## src/rtl/bus_arbiter_pkg.sv

```systemverilog
// Shared types and constants for the instruction/data bus arbiter.
// Optional feature macro used by the arbiter: BUS_ARB_TIMEOUT_EN.
package bus_arb_pkg;

    typedef enum logic [1:0] {
        IDLE  = 2'b00,
        FETCH = 2'b01,
        DATA  = 2'b10
    } arb_state_e;

    typedef enum logic {
        GRANT_FETCH = 1'b0,
        GRANT_DATA  = 1'b1
    } grant_e;

    localparam logic [1:0] SIZE_BYTE = 2'b00;
    localparam logic [1:0] SIZE_HALF = 2'b01;
    localparam logic [1:0] SIZE_WORD = 2'b10;

endpackage

```

## src/rtl/bus_arbiter_if.sv

```systemverilog
// External memory bus: one request channel driven by the arbiter, one response channel from memory.
interface bus_arbiter_if;

    logic        valid;
    logic        write;
    logic [31:0] addr;
    logic [31:0] wdata;
    logic [3:0]  wstrb;
    logic        ready;
    logic [31:0] rdata;

    modport master (
        output valid, write, addr, wdata, wstrb,
        input  ready, rdata
    );

    modport slave (
        input  valid, write, addr, wdata, wstrb,
        output ready, rdata
    );

endinterface

```

## src/rtl/bus_arbiter_load_store_align.sv

```systemverilog
// Sub-word lane steering: replicates store data, builds byte strobes and extends load data.
module load_store_align
    import bus_arb_pkg::*;
(
    input  logic [1:0]  size_i,
    input  logic        signed_i,
    input  logic [1:0]  offset_i,
    input  logic [31:0] store_data_i,
    input  logic [31:0] load_raw_i,
    output logic [31:0] wdata_o,
    output logic [3:0]  wstrb_o,
    output logic [31:0] load_data_o
);

    logic [31:0] shifted;

    always_comb begin
        shifted     = load_raw_i >> {offset_i, 3'b000};
        wdata_o     = store_data_i;
        wstrb_o     = 4'b1111;
        load_data_o = shifted;
        // Size code 11 is never issued and falls through to word handling.
        case (size_i)
            SIZE_BYTE: begin
                wdata_o     = {4{store_data_i[7:0]}};
                wstrb_o     = 4'b0001 << offset_i;
                load_data_o = {{24{signed_i & shifted[7]}}, shifted[7:0]};
            end
            SIZE_HALF: begin
                wdata_o     = {2{store_data_i[15:0]}};
                wstrb_o     = 4'b0011 << offset_i;
                load_data_o = {{16{signed_i & shifted[15]}}, shifted[15:0]};
            end
            default: ;
        endcase
    end

endmodule

```

## src/rtl/bus_arbiter.sv

```systemverilog
// Arbitrates the single external bus between instruction fetch and the memory stage.
// Define BUS_ARB_TIMEOUT_EN to abort transfers that wait TIMEOUT_CYCLES for ext ready.
module bus_arbiter
    import bus_arb_pkg::*;
#(
    parameter int unsigned TIMEOUT_CYCLES = 255
)
(
    input  logic        clk,
    input  logic        rst_n,
    input  logic        fetch_req,
    input  logic [31:0] fetch_addr,
    output logic [31:0] fetch_data,
    output logic        fetch_ready,
    input  logic        mem_load,
    input  logic        mem_store,
    input  logic [31:0] mem_address,
    input  logic [31:0] mem_store_data,
    input  logic [1:0]  mem_size,
    input  logic        mem_signed,
    output logic [31:0] mem_load_data,
    output logic        mem_ready,
    output logic        stall_fetch,
    output logic        stall_mem,
    output logic        bus_error,
    bus_arbiter_if.master ext
);

    arb_state_e  state_q, state_d;
    grant_e      last_grant_q, last_grant_d;
    logic        valid_q, valid_d;
    logic        write_q, write_d;
    logic [31:0] addr_q, addr_d;
    logic [31:0] wdata_q, wdata_d;
    logic [3:0]  wstrb_q, wstrb_d;

    logic        mem_req;
    logic        grant_fetch;
    logic        grant_data;
    logic        done;
    logic        timeout;
    logic [31:0] lsa_wdata;
    logic [3:0]  lsa_wstrb;
    logic [31:0] lsa_load;
    logic        unused_fetch_lsb;

    assign mem_req          = mem_load | mem_store;
    assign unused_fetch_lsb = ^fetch_addr[1:0];

    // Requests are held stable until ready, so live inputs steer both store lanes and load extension.
    load_store_align u_align (
        .size_i       (mem_size),
        .signed_i     (mem_signed),
        .offset_i     (mem_address[1:0]),
        .store_data_i (mem_store_data),
        .load_raw_i   (ext.rdata),
        .wdata_o      (lsa_wdata),
        .wstrb_o      (lsa_wstrb),
        .load_data_o  (lsa_load)
    );

`ifdef BUS_ARB_TIMEOUT_EN
    localparam int unsigned CNT_W = $clog2(TIMEOUT_CYCLES + 2);

    logic [CNT_W-1:0] tmo_cnt_q, tmo_cnt_d;

    always_comb begin
        tmo_cnt_d = tmo_cnt_q + 1'b1;
        if (!valid_q || ext.ready || timeout) begin
            tmo_cnt_d = '0;
        end
    end

    always_ff @(posedge clk or negedge rst_n) begin
        if (!rst_n) begin
            tmo_cnt_q <= '0;
        end else begin
            tmo_cnt_q <= tmo_cnt_d;
        end
    end

    assign timeout = valid_q && !ext.ready && (tmo_cnt_q == CNT_W'(TIMEOUT_CYCLES));
`else
    logic unused_timeout_cfg;
    assign unused_timeout_cfg = (TIMEOUT_CYCLES != 0);
    assign timeout            = 1'b0;
`endif

    assign done = valid_q && (ext.ready || timeout);

    // A tie goes to whichever requester did not own the previous transfer.
    always_comb begin
        grant_fetch = 1'b0;
        grant_data  = 1'b0;
        if (state_q == IDLE) begin
            if (fetch_req && mem_req) begin
                grant_data  = (last_grant_q == GRANT_FETCH);
                grant_fetch = (last_grant_q == GRANT_DATA);
            end else begin
                grant_fetch = fetch_req;
                grant_data  = mem_req;
            end
        end
    end

    always_ff @(posedge clk or negedge rst_n) begin
        if (!rst_n) begin
            state_q      <= IDLE;
            last_grant_q <= GRANT_FETCH;
        end else begin
            state_q      <= state_d;
            last_grant_q <= last_grant_d;
        end
    end

    always_comb begin
        state_d      = state_q;
        last_grant_d = last_grant_q;
        unique case (state_q)
            IDLE: begin
                if (grant_data) begin
                    state_d = DATA;
                end else if (grant_fetch) begin
                    state_d = FETCH;
                end
            end
            FETCH: begin
                if (done) begin
                    state_d      = IDLE;
                    last_grant_d = GRANT_FETCH;
                end
            end
            DATA: begin
                if (done) begin
                    state_d      = IDLE;
                    last_grant_d = GRANT_DATA;
                end
            end
            default: state_d = IDLE;
        endcase
    end

    always_comb begin
        valid_d = valid_q;
        write_d = write_q;
        addr_d  = addr_q;
        wdata_d = wdata_q;
        wstrb_d = wstrb_q;
        if (grant_data) begin
            valid_d = 1'b1;
            write_d = mem_store;
            addr_d  = {mem_address[31:2], 2'b00};
            wdata_d = mem_store ? lsa_wdata : '0;
            wstrb_d = mem_store ? lsa_wstrb : '0;
        end else if (grant_fetch) begin
            valid_d = 1'b1;
            write_d = 1'b0;
            addr_d  = {fetch_addr[31:2], 2'b00};
            wdata_d = '0;
            wstrb_d = '0;
        end else if (done) begin
            valid_d = 1'b0;
        end
    end

    always_ff @(posedge clk or negedge rst_n) begin
        if (!rst_n) begin
            valid_q <= 1'b0;
            write_q <= 1'b0;
            addr_q  <= '0;
            wdata_q <= '0;
            wstrb_q <= '0;
        end else begin
            valid_q <= valid_d;
            write_q <= write_d;
            addr_q  <= addr_d;
            wdata_q <= wdata_d;
            wstrb_q <= wstrb_d;
        end
    end

    assign ext.valid = valid_q;
    assign ext.write = write_q;
    assign ext.addr  = addr_q;
    assign ext.wdata = wdata_q;
    assign ext.wstrb = wstrb_q;

    always_comb begin
        fetch_ready   = (state_q == FETCH) && done;
        mem_ready     = (state_q == DATA) && done;
        bus_error     = timeout;
        fetch_data    = (fetch_ready && !timeout) ? ext.rdata : '0;
        mem_load_data = (mem_ready && !timeout) ? lsa_load : '0;
        stall_fetch   = fetch_req && !fetch_ready;
        stall_mem     = mem_req && !mem_ready;
    end

endmodule

```

## src/flat_wrapper.sv

```systemverilog
// flat-port wrapper written by rule: the top's interface ports become plain ports
module bus_arbiter_flat import bus_arb_pkg::*;
#(
    parameter int unsigned TIMEOUT_CYCLES = 255
)
  (clk, rst_n, fetch_req, fetch_addr, fetch_data, fetch_ready, mem_load, mem_store, mem_address, mem_store_data, mem_size, mem_signed, mem_load_data, mem_ready, stall_fetch, stall_mem, bus_error, ext_valid, ext_write, ext_addr, ext_wdata, ext_wstrb, ext_ready, ext_rdata);
  bus_arbiter_if ext_i ();
  input  logic clk;
  input  logic rst_n;
  input  logic fetch_req;
  input  logic [31:0] fetch_addr;
  output logic [31:0] fetch_data;
  output logic fetch_ready;
  input  logic mem_load;
  input  logic mem_store;
  input  logic [31:0] mem_address;
  input  logic [31:0] mem_store_data;
  input  logic [1:0] mem_size;
  input  logic mem_signed;
  output logic [31:0] mem_load_data;
  output logic mem_ready;
  output logic stall_fetch;
  output logic stall_mem;
  output logic bus_error;
  output wire logic [$bits(ext_i.valid)-1:0] ext_valid;
  output wire logic [$bits(ext_i.write)-1:0] ext_write;
  output wire logic [$bits(ext_i.addr)-1:0] ext_addr;
  output wire logic [$bits(ext_i.wdata)-1:0] ext_wdata;
  output wire logic [$bits(ext_i.wstrb)-1:0] ext_wstrb;
  input wire logic [$bits(ext_i.ready)-1:0] ext_ready;
  input wire logic [$bits(ext_i.rdata)-1:0] ext_rdata;
  assign ext_valid = ext_i.valid;
  assign ext_write = ext_i.write;
  assign ext_addr = ext_i.addr;
  assign ext_wdata = ext_i.wdata;
  assign ext_wstrb = ext_i.wstrb;
  assign ext_i.ready = ext_ready;
  assign ext_i.rdata = ext_rdata;
  bus_arbiter #(.TIMEOUT_CYCLES(TIMEOUT_CYCLES)) u_core (.clk(clk), .rst_n(rst_n), .fetch_req(fetch_req), .fetch_addr(fetch_addr), .fetch_data(fetch_data), .fetch_ready(fetch_ready), .mem_load(mem_load), .mem_store(mem_store), .mem_address(mem_address), .mem_store_data(mem_store_data), .mem_size(mem_size), .mem_signed(mem_signed), .mem_load_data(mem_load_data), .mem_ready(mem_ready), .stall_fetch(stall_fetch), .stall_mem(stall_mem), .bus_error(bus_error), .ext(ext_i));
endmodule
```

## config.mk

```make
export PLATFORM = asap7
export DESIGN_NAME = bus_arbiter_flat
export DESIGN_NICKNAME = d
export VERILOG_FILES = /design/src/rtl/bus_arbiter_pkg.sv /design/src/rtl/bus_arbiter_if.sv /design/src/rtl/bus_arbiter_load_store_align.sv /design/src/rtl/bus_arbiter.sv /design/src/flat_wrapper.sv
export SDC_FILE = /design/constraint.sdc
export NUM_CORES = 1
export LEC_CHECK = 0
export BUFFER_PORTS_ARGS = -buffer_cell BUFx3_ASAP7_75t_R
export CAP_MARGIN = 20
export CORE_AREA = 1 1 15.5 15.7
export CORNER = TC
export DETAILED_ROUTE_END_ITERATION = 10
export DIE_AREA = 0 0 16.5 16.7
export PLACE_DENSITY = 0.67
export SYNTH_ARGS = -nofsm -noshare
export SYNTH_HDL_FRONTEND = slang
export SYNTH_SLANG_ARGS = --single-unit
```

## constraint.sdc

```tcl
# times in ps, capacitances in fF
create_clock -name clk -period 720 [get_ports clk]
set_input_delay 72 -clock clk [delete_from_list [all_inputs] [get_ports clk]]
set_output_delay 72 -clock clk [all_outputs]
set_load 3 [all_outputs]
```

## asap7_excerpts/config.mk

```make
# Excerpt of asap7/config.mk
# A value set with ?= is a default, which the design's own settings replace.
export DONT_USE_CELLS          = *x1p*_ASAP7* *xp*_ASAP7*
export DONT_USE_CELLS          += SDF* ICG*
export IO_PLACER_H             ?= M4
export IO_PLACER_V             ?= M5
export MIN_ROUTING_LAYER       ?= M2
export MIN_CLK_ROUTING_LAYER   ?= M4
export MAX_ROUTING_LAYER       ?= M7
```

## asap7_excerpts/tech.lef

```lef
# Excerpt of asap7/lef/asap7_tech_1x_201209.lef
LAYER M1
  TYPE ROUTING ;
  DIRECTION VERTICAL ;
  PITCH 0.036 ;
  WIDTH 0.018 ;
END M1
LAYER M2
  TYPE ROUTING ;
  DIRECTION HORIZONTAL ;
  WIDTH 0.018 ;
  PITCH 0.045 0.036 ;
END M2
LAYER M3
  TYPE ROUTING ;
  DIRECTION VERTICAL ;
  PITCH 0.036 ;
  WIDTH 0.018 ;
END M3
LAYER M4
  TYPE ROUTING ;
  DIRECTION HORIZONTAL ;
  PITCH 0.048 ;
  WIDTH 0.024 ;
END M4
LAYER M5
  TYPE ROUTING ;
  DIRECTION VERTICAL ;
  PITCH 0.048 ;
  WIDTH 0.024 ;
END M5
LAYER M6
  TYPE ROUTING ;
  DIRECTION HORIZONTAL ;
  PITCH 0.064 ;
  WIDTH 0.032 ;
END M6
LAYER M7
  TYPE ROUTING ;
  DIRECTION VERTICAL ;
  PITCH 0.064 ;
  WIDTH 0.032 ;
  TYPE ROUTING ;
  DIRECTION VERTICAL ;
END M7
# Excerpt of asap7/lef/asap7sc7p5t_28_R_1x_220121a.lef
SITE asap7sc7p5t
  CLASS CORE ;
  SIZE 0.054 BY 0.270 ;
END asap7sc7p5t
```

## asap7_excerpts/setRC.tcl

```tcl
# Excerpt of asap7/setRC.tcl
# Resistance in kohm and capacitance in fF, per um of wire. Final timing uses extracted values instead.
set_layer_rc -layer M2 -resistance 4.62311E-02 -capacitance 1.84542E-01
set_layer_rc -layer M3 -resistance 3.63251E-02 -capacitance 1.53955E-01
set_layer_rc -layer M4 -resistance 2.03083E-02 -capacitance 1.89434E-01
set_layer_rc -layer M5 -resistance 1.93005E-02 -capacitance 1.71593E-01
set_layer_rc -layer M6 -resistance 1.18619E-02 -capacitance 1.76146E-01
set_layer_rc -layer M7 -resistance 1.25311E-02 -capacitance 1.47030E-01
set_wire_rc -signal -resistance 3.23151E-02 -capacitance 1.73323E-01
set_wire_rc -clock -resistance 5.13971E-02 -capacitance 1.44549E-01
```

## asap7_excerpts/cells.lib

```liberty
/* An excerpt, not the whole library; the values are those that the flow read. It holds, for a
   selection of cell families, the type with the most total area after synthesis. It also covers
   part of the worst setup path after synthesis. Some of that path's arcs have their delay table,
   with only the index points near the path's slews and loads. Where several tables fit an arc's
   edges, the slowest sets its delay; tables that set no delay on this path are left out. The other
   tables are samples, cut to their first index points. All files have the units and conditions of
   the first. Everything else is left out. */
/* asap7/lib/NLDM/asap7sc7p5t_AO_RVT_TT_nldm_211120.lib.gz */
library (asap7sc7p5t_AO_RVT_TT_nldm_211120) {
  delay_model : table_lookup;
  capacitive_load_unit (1,ff);
  leakage_power_unit : "1pW";
  time_unit : "1ps";
  voltage_unit : "1V";
  nom_temperature : 25;
  nom_voltage : 0.7;
  operating_conditions (PVT_0P7V_25C) {
    process : 1;
    temperature : 25;
    voltage : 0.7;
  }
  lu_table_template (delay_template_7x7_x1) {
    variable_1 : input_net_transition;
    variable_2 : total_output_net_capacitance;
  }
  cell (AO21x1_ASAP7_75t_R) {
    area : 0.08748;
    leakage_power () {
      value : 121.333;
    }
    pin (Y) {
      direction : output;
      function : "(A1 * A2) + (B)";
      timing () {
        related_pin : "B";
        timing_sense : positive_unate;
        timing_type : combinational;
        when : "(!A1 * A2)";
        cell_fall (delay_template_7x7_x1) {
          index_1 ("5, 10, 20");
          index_2 ("0.72, 1.44");
          values ( \
            "20.81, 23.8612", \
            "22.0584, 25.1099", \
            "24.6174, 27.6486" \
          );
        }
      }
    }
    pin (A1) {
      direction : input;
      capacitance : 0.556025;
      rise_capacitance : 0.556025;
      fall_capacitance : 0.547479;
    }
    pin (A2) {
      direction : input;
      capacitance : 0.57002;
      rise_capacitance : 0.57002;
      fall_capacitance : 0.56961;
    }
    pin (B) {
      direction : input;
      capacitance : 0.570737;
      rise_capacitance : 0.56451;
      fall_capacitance : 0.570737;
    }
  }
}
/* asap7/lib/NLDM/asap7sc7p5t_INVBUF_RVT_TT_nldm_220122.lib.gz */
library (asap7sc7p5t_INVBUF_RVT_TT_nldm_211120) {
  lu_table_template (delay_template_7x7_x1) {
    variable_1 : input_net_transition;
    variable_2 : total_output_net_capacitance;
  }
  cell (BUFx6f_ASAP7_75t_R) {
    area : 0.1458;
    pin (Y) {
      direction : output;
      function : "A";
      timing () {
        related_pin : "A";
        timing_sense : positive_unate;
        timing_type : combinational;
        cell_fall (delay_template_7x7_x1) {
          index_1 ("5, 10, 20, 40, 80");
          index_2 ("2.88, 5.76, 11.52, 23.04");
          values ( \
            "15.8558, 18.1043, 21.8641, 28.5753", \
            "17.6858, 19.9362, 23.7036, 30.4251", \
            "21.2604, 23.4789, 27.2467, 33.9522", \
            "27.2737, 29.6023, 33.501, 40.2615", \
            "35.5785, 38.1133, 42.1747, 49.1103" \
          );
        }
      }
    }
    pin (A) {
      direction : input;
      capacitance : 1.20287;
      rise_capacitance : 1.20169;
      fall_capacitance : 1.20287;
    }
  }
}
/* asap7/lib/NLDM/asap7sc7p5t_OA_RVT_TT_nldm_211120.lib.gz */
library (asap7sc7p5t_OA_RVT_TT_nldm_211120) {
  cell (OA211x2_ASAP7_75t_R) {
    area : 0.11664;
    leakage_power () {
      value : 158.446;
    }
    pin (Y) {
      direction : output;
      function : "(A1 * B * C) + (A2 * B * C)";
    }
    pin (A1) {
      direction : input;
      capacitance : 0.488092;
      rise_capacitance : 0.483123;
      fall_capacitance : 0.488092;
    }
    pin (A2) {
      direction : input;
      capacitance : 0.516908;
      rise_capacitance : 0.516651;
      fall_capacitance : 0.516908;
    }
    pin (B) {
      direction : input;
      capacitance : 0.393812;
      rise_capacitance : 0.393812;
      fall_capacitance : 0.387549;
    }
    pin (C) {
      direction : input;
      capacitance : 0.404454;
      rise_capacitance : 0.404454;
      fall_capacitance : 0.395856;
    }
  }
}
/* asap7/lib/NLDM/asap7sc7p5t_SEQ_RVT_TT_nldm_220123.lib */
library (asap7sc7p5t_SEQ_RVT_TT_nldm_220123) {
  power_lut_template (passive_power_template_7x1) {
    variable_1 : input_transition_time;
  }
  cell (DFFASRHQNx1_ASAP7_75t_R) {
    area : 0.37908;
    leakage_power () {
      value : 288.555;
    }
    pin (QN) {
      direction : output;
      function : "IQN";
    }
    pin (CLK) {
      direction : input;
      capacitance : 0.462899;
      rise_capacitance : 0.462899;
      fall_capacitance : 0.461096;
      internal_power () {
        when : "(!D * !RESETN * !SETN * !QN)";
        rise_power (passive_power_template_7x1) {
          index_1 ("5, 10, 20");
          values ( \
            "0.267014, 0.264108, 0.259228" \
          );
        }
      }
    }
    pin (D) {
      direction : input;
      capacitance : 0.561679;
      rise_capacitance : 0.561679;
      fall_capacitance : 0.558755;
    }
    pin (RESETN) {
      direction : input;
      capacitance : 0.73979;
      rise_capacitance : 0.73979;
      fall_capacitance : 0.737324;
    }
    pin (SETN) {
      direction : input;
      capacitance : 1.07945;
      rise_capacitance : 1.07724;
      fall_capacitance : 1.07945;
    }
    ff (IQN,IQNN) {
      clear : "!SETN";
      clocked_on : "CLK";
      next_state : "!D";
      preset : "!RESETN";
    }
  }
}
/* asap7/lib/NLDM/asap7sc7p5t_SIMPLE_RVT_TT_nldm_211120.lib.gz */
library (asap7sc7p5t_SIMPLE_RVT_TT_nldm_211120) {
  lu_table_template (delay_template_7x7_x1) {
    variable_1 : input_net_transition;
    variable_2 : total_output_net_capacitance;
  }
  power_lut_template (power_template_7x7_x1) {
    variable_1 : input_transition_time;
    variable_2 : total_output_net_capacitance;
  }
  cell (AND2x2_ASAP7_75t_R) {
    area : 0.08748;
    leakage_power () {
      value : 149.786;
    }
    pin (Y) {
      direction : output;
      function : "(A * B)";
      internal_power () {
        related_pin : "B";
        rise_power (power_template_7x7_x1) {
          index_1 ("5, 10");
          index_2 ("1.44, 2.88");
          values ( \
            "0.175097, 0.183024", \
            "0.171715, 0.179555" \
          );
        }
      }
    }
    pin (A) {
      direction : input;
      capacitance : 0.483326;
      rise_capacitance : 0.483326;
      fall_capacitance : 0.470103;
    }
    pin (B) {
      direction : input;
      capacitance : 0.526322;
      rise_capacitance : 0.526025;
      fall_capacitance : 0.526322;
    }
  }
  cell (AND2x4_ASAP7_75t_R) {
    area : 0.1458;
    pin (Y) {
      direction : output;
      function : "(A * B)";
      timing () {
        related_pin : "B";
        timing_sense : positive_unate;
        timing_type : combinational;
        cell_fall (delay_template_7x7_x1) {
          index_1 ("10, 20");
          index_2 ("2.88, 5.76");
          values ( \
            "19.9531, 23.0185", \
            "23.5853, 26.6441" \
          );
        }
      }
    }
    pin (A) {
      direction : input;
      capacitance : 1.02282;
      rise_capacitance : 1.02282;
      fall_capacitance : 1.00014;
    }
    pin (B) {
      direction : input;
      capacitance : 0.986417;
      rise_capacitance : 0.98545;
      fall_capacitance : 0.986417;
    }
  }
  cell (OR3x2_ASAP7_75t_R) {
    area : 0.10206;
    pin (Y) {
      direction : output;
      function : "(A) + (B) + (C)";
      timing () {
        related_pin : "C";
        timing_sense : positive_unate;
        timing_type : combinational;
        cell_fall (delay_template_7x7_x1) {
          index_1 ("10, 20");
          index_2 ("1.44, 2.88, 5.76");
          values ( \
            "36.1763, 40.3225, 46.9183", \
            "38.1917, 42.3487, 48.9779" \
          );
        }
      }
    }
    pin (A) {
      direction : input;
      capacitance : 0.59146;
      rise_capacitance : 0.59146;
      fall_capacitance : 0.590717;
    }
    pin (B) {
      direction : input;
      capacitance : 0.551112;
      rise_capacitance : 0.539741;
      fall_capacitance : 0.551112;
    }
    pin (C) {
      direction : input;
      capacitance : 0.58047;
      rise_capacitance : 0.568895;
      fall_capacitance : 0.58047;
    }
  }
}
```

* Word level (Yosys, flattened, before mapping) *
Cells that the tools add are included.

word-level totals
  register bits = 73
  latch bits = 0
  RAM bits = 0
  memory bits (read-only) = 0
  input port bits = 137
  output and inout port bits = 139
  word-level logic and storage cells = 65
  memories = 0

operators by class
  add/subtract/negate cells = 0
  $mul = 0
  divide/modulo/power cells = 0
  $lt $le $gt $ge = 0
  equality and inequality tests = 7
  shift-type cells = 3
  multiplexer cells = 28
  bitwise logic cells = 4
  reductions and logical operators = 16

operators with widths
  kind                   number
  $mux W32               7
  $pmux W32 S2           2
  $shr A32 B5 Y32        1
  $mux W4                3
  $mux W1                10
  $pmux W4 S2            1
  $logic_and A1 B1 Y1    6
  $mux W2                3
  $ne A2 B1 Y1 const B   3
  $eq A2 B1 Y1 const B   2
  $logic_not A2 Y1       2
  $pmux W2 S2            1
  $reduce_bool A2 Y1     2
  $shl A1 B2 Y4 const A  1
  $shl A2 B2 Y4 const A  1
  $ne A3 B1 Y1 const B   1
  $reduce_and A3 Y1      1
  $reduce_bool A3 Y1     1
  $and A1 B1 Y1          2
  $eq A2 B2 Y1 const B   1
  $logic_not A1 Y1       2
  $pmux W1 S2            1
  $reduce_and A2 Y1      1
  $reduce_or A2 Y1       1
  other kinds (2)        2

* Depth between registers and ports, before layout *
  word-level depth = 7
  mapped depth = 8
  mapped depth without buffers = 5

* Hierarchy *
A second synthesis with hierarchy kept.

second synthesis, totals
  cells, all modules = 598
  area total of the unflattened synthesis = 74.066 um^2

by module, submodules not included
  module            times used  cells each  area an instance (um^2)  sequential area each (um^2)
  bus_arbiter       1           394         55.156                   26.915
  load_store_align  1           204         18.910                   0.000

* Worst setup path after synthesis *
OpenSTA, ideal clock, no wires.

  kind = input port to output port
  from = in mem_address[1]
  to = out mem_load_data[21]
  data arrival time = 280.7 ps
  path slack = 367.3 ps
  stages on the path = 8
  buffers on the path = 3
  path through = BUFx6f AND2x4 AO21x1 AO32x1 BUFx6f OR3x2 BUFx6f OA21x2

between the ends
  word-level cells in the longest chain between the ends = 4
  elaborated cells between the ends (all ways) = 5

RTL lines
  what                              line                                                                    source
  start: declaration                flat_wrapper.sv:16                                                      input logic [31:0] mem_address;
  $shr A32 B5 Y32 *                 bus_arbiter_load_store_align.sv:18                                      shifted = load_raw_i >> {offset_i, 3'b000};
  $and A1 B1 Y1 (on tied branches)  bus_arbiter_load_store_align.sv:32, bus_arbiter_load_store_align.sv:27
  $pmux W32 S2 *                    bus_arbiter_load_store_align.sv:23                                      case (size_i)
  $mux W32 *                        bus_arbiter.sv:193                                                      mem_load_data = (mem_ready && !timeout) ? lsa_load : '0;
  end: declaration                  flat_wrapper.sv:20                                                      output logic [31:0] mem_load_data;

Every way passes the cells marked *; elsewhere a longest branch is shown, timed or not.

* Worst setup path after layout *
  from = in mem_address[0]
  to = out mem_load_data[30]

Same word-level chain as after synthesis.

* Use of the excerpt's cells after synthesis *
instances and area
  cell type                      number  total area (um^2)
  DFFASRHQNx1                    71      26.915
  AND2x2                         100     8.748
  AO21x1                         66      5.774
  OA211x2                        46      5.365
  BUFx6f                         3       0.437
  AND2x4                         1       0.146
  OR3x2                          1       0.102
  types not in the excerpt (18)  317     24.932
  total                          605     72.419

* Worst setup path after synthesis, arc by arc *
OpenSTA, ideal clock, no wires.

start of the path
  kind = input port to output port
  arrival at the input port = 72.0 ps

arc by arc
  cell type  arc      edges         slew at the input (ps)  fanout  output load (fF)  cell delay (ps)
  BUFx6f     A -> Y   fall -> fall  0.0                     10      7.54              17.4
  AND2x4     B -> Y   fall -> fall  13.3                    1       0.57              18.7
  AO21x1     B -> Y   fall -> fall  6.0                     2       1.02              22.3
  AO32x1     A1 -> Y  fall -> fall  11.8                    1       1.20              30.6
  BUFx6f     A -> Y   fall -> fall  15.2                    9       5.13              21.3
  OR3x2      C -> Y   fall -> fall  10.6                    7       4.53              44.2
  BUFx6f     A -> Y   fall -> fall  25.1                    10      5.55              24.9
  OA21x2     A1 -> Y  fall -> fall  11.4                    1       3.00              29.2

at the end point
  data arrival time = 280.7 ps
  data required time = 648.0 ps
  path slack = 367.3 ps

==> flow_summary_export.csv <==
group,metric,value,unit
power,power.internal,0.423,mW
synthesis,synth_common_cells,"INVx1, AND2x2, DFFASRHQNx1",
power,power.switching,0.299,mW
place,placed_cells,1008,
synthesis,yosys.area_share.simple,21.0,%
cells_and_area,area_growth,39.0,%
setup_path,start_kind,"input pin",
setup_path,r2r_slack,345,ps
routing,dr_total_vias,6688,
routing,detail-route-antenna-nets,0,
sta,max_clock_freq,2190,MHz
synthesis,netlist_instances,605,
sta,setup_viol,0,
power,p_leak,88.5,nW
floorplan,dieArea,276,um2
setup_path,cp_max_fo,34,
setup_path,r2r_start,"u_core.state_q[1]",
routing,avgViaCountPerCell,6.53,
global_routing,globalRoutem4Util,5.03,%
global_routing,m2_usage,20.3,%
synthesis,yosysSeqAreaShare,37.2,%
floorplan,rows,54,
cells_and_area,fin_cells,1024,
setup_path,worst_setup_path_end_kind,"primary output",
synthesis,syn_area_per_cell,0.120,um2
clock_tree,cts_resized,0,
power,p_sw_share,41.4,%
floorplan,start_util,34.3,%
place,dpl_cell_area,98.7,um2
synthesis,yosys.area.top_type,"DFFASRHQNx1",
setup_path,cp_slowest_cell,"OR3x2",
cells_and_area,diodes,0,
clock_tree,cts_tree,"built",
sta,worst_pin_slew,285,ps
floorplan,die_y,16.7,um
cells_and_area,n_fill_cell,1228,
sta,period_needed,457,ps
global_routing,grt_pass1_wl,3.26,mm
power,combPwrFrac,57.0,%
synthesis,synth-warning-count,1,
floorplan,core,211,um2
global_routing,grt_pass1_vias,6293,
setup_path,crit_required,648,ps
routing,routedWlPerCell,2.12,um
routing,drt_iter0_markers,153,
global_routing,grt_use_m3,16.8,%
synthesis,yosysMostFrequentCell,"INVx1",
worst_hold_path,min_to,"u_core.ext.valid",
synthesis,ys_seq_elements,71,
global_routing,grt_overflow,0,
setup_path,r2r_cells,4,
cells_and_area,fin_area,101,um2
setup_path,crit_path_max_incr_delay,63,ps
setup_path,cp_common_cell,"BUFx3",
worst_hold_path,worstHoldPathCells,2,
synthesis,syn_area,72.4,um2
synthesis,yosys.area.top_type_share,37.2,%
sta,drv_slew,0,
worst_hold_path,hp-start,"ext_ready",
sta,min_period_over_period,63.5,%
clock_tree,cts.sinks,71,
power,power_density,7180,nW/um2
routing,drc,0,
cells_and_area,nets,1048,
global_routing,busiest_layer,"M2",
place,dp_hpwl,1.65,mm
global_routing,grt_usage,9.32,%
synthesis,yosys.area_share.xor_xnor,0,%
place,io_buffers,270,
synthesis,ys_async_sr_fraction,100,%
cells_and_area,drive_gt1_share,52.3,%
synthesis,synth_comb_area_leader,"compound AO/OA/AOI/OAI gates",
clock_tree,hold_buffers,0,
setup_path,r2r_end,"u_core.ext.addr[23]",
synthesis,synth-main-ff-cell,"DFFASRHQNx1",
clock_tree,postCtsSetupRepairBufs,0,
sta,rsz0062_at_grt,"no",
setup_path,path_class,"input pin to primary output",
clock_tree,numCtsBuffers,9,
power,p_clk_share,12.4,%
setup_path,arrival,385,ps
sta,finalClockSkew,4.04,ps
flow_run,cap_viol_max_count,0,
routing,first_pass_iters,4,
clock_tree,cts-root-buf,"BUFx4",
clock_tree,clk_pin_slew_worst_paths,26,ps
power,seqPwrFrac,30.6,%
setup_path,crit_path_cell_trace,"BUFx3 > INVx1 > BUFx3 > AND2x2 > AO32x1 > OR3x2 > OA21x2 > BUFx3",
clock_tree,htreeDepth,3,
synthesis,synth-compound-area-share,30.1,%
global_routing,grt_max_degree,72,
cells_and_area,finalCoreUtilization,47.7,%
status,status,"completed",
place,place_congestion,0.559,
clock_tree,clockBufferDepth,2,
synthesis,synth-adder-area-share,0,%
sta,setup_tns,0,ps
power,vdd_drop_max,2.73,mV
clock_tree,clk_latency,63,ps
synthesis,synth_area_leaders,"DFFASRHQNx1, AND2x2, AO21x1",
floorplan,io_pins,276,
synthesis,synthDistinctLibCells,25,
worst_hold_path,hold_path_class,"input pin to flop",
floorplan,die_x,16.5,um
sta,maxSlewHeadroom,10.8,%
sta,hold_violations,0,
routing,wirelength,2.17,mm
## worst max path at each step
stage / from / to / slack [ps] / cells after the start
2_1_floorplan: mem_address[1] / mem_load_data[21] / 367 / 8
3_3_place_gp: mem_address[0] / mem_load_data[23] / 270 / 8
3_5_place_dp: mem_address[0] / mem_load_data[23] / 270 / 8
4_1_cts: mem_address[0] / mem_load_data[23] / 269 / 8
5_1_grt: mem_address[0] / mem_load_data[19] / 256 / 8
6_report: mem_address[0] / mem_load_data[30] / 263 / 8
## kinds of logic after synthesis
group           Yosys count
buf+inv                 155
other cells               2
simple gates            172
compound gates          205
flops                    71
## stage by stage
| step | total power, mW | setup WS (ps) | hold slack (ps) |
|---|---|---|---|
| after CTS | 0.728 | 269 | 15.1 |
| final | 0.722 | 263 | 16.8 |
| after global routing | 0.752 | 256 | 13.1 |
| after global placement | 0.638 | 270 | 56.2 |
| after detailed placement | 0.640 | 270 | 57.4 |
| after floorplan | 0.503 | 367 | 50.8 |
## layer usage
layer / part of all wire (%) / wire [um] / vias to the layer above
M7: 0 / 0 / -
M6: 0 / 0 / 0
M5: 6.9 / 151 / 0
M4: 15 / 321 / 152
M3: 43 / 931 / 512
M2: 35 / 768 / 3486
M1: - / - / 2538
## registers in the layout, indices dropped and copies added (netlist names)
| register | flops |
|---|---|
| u_core.ext.addr | 30 |
| u_core.ext.write | 1 |
| u_core.state_q | 2 |
| u_core.ext.wstrb | 4 |
| u_core.ext.valid | 1 |
| u_core.last_grant_q | 1 |
| u_core.ext.wdata | 32 |
## power groups by stage
stage               combinational (mW)  clock [mW]  sequential, mW
finish                           0.412      0.0897           0.221
global route                     0.432      0.0948           0.225
CTS                              0.415      0.0908           0.222
detailed placement               0.414           0           0.225
global placement                 0.413           0           0.224
floorplan                        0.280           0           0.222
## worst max-delay path: cells and delay by family
family / cells / cell delay [ps]
AO/OA/AOI/OAI: 2 / 83
buffers and inverters: 4 / 112
AND/OR/NAND/NOR: 2 / 101
## placed cells by master, fill, tap and decap left out, drive strengths merged
cell type	n
AND2	101
AND3	10
AND4	2
AND5	1
AO21	67
AO22	7
AO32	31
AOI21	30
BUF	284
DFFASRHQN	71
INV	110
NAND2	33
NOR2	3
OA21	21
OA211	46
OAI21	3
OR2	20
OR3	2
TIEHI	71
TIELO	3
## cell type report
| cell class | instances | area, um2 | share of cell area (%) |
|---|---|---|---|
| multi-input combinational | 377 | 36.9 | 36.7 |
| clock inverter | 4 | 0.408 | 0.406 |
| clock buffer | 12 | 1.53 | 1.52 |
| tie | 74 | 3.24 | 3.22 |
| sequential | 71 | 26.9 | 26.7 |
| inverter | 106 | 4.68 | 4.65 |
| tap | 108 | 3.15 | 3.13 |
| timing repair buffer | 272 | 23.8 | 23.6 |
(Power assumes the default switching activity.)
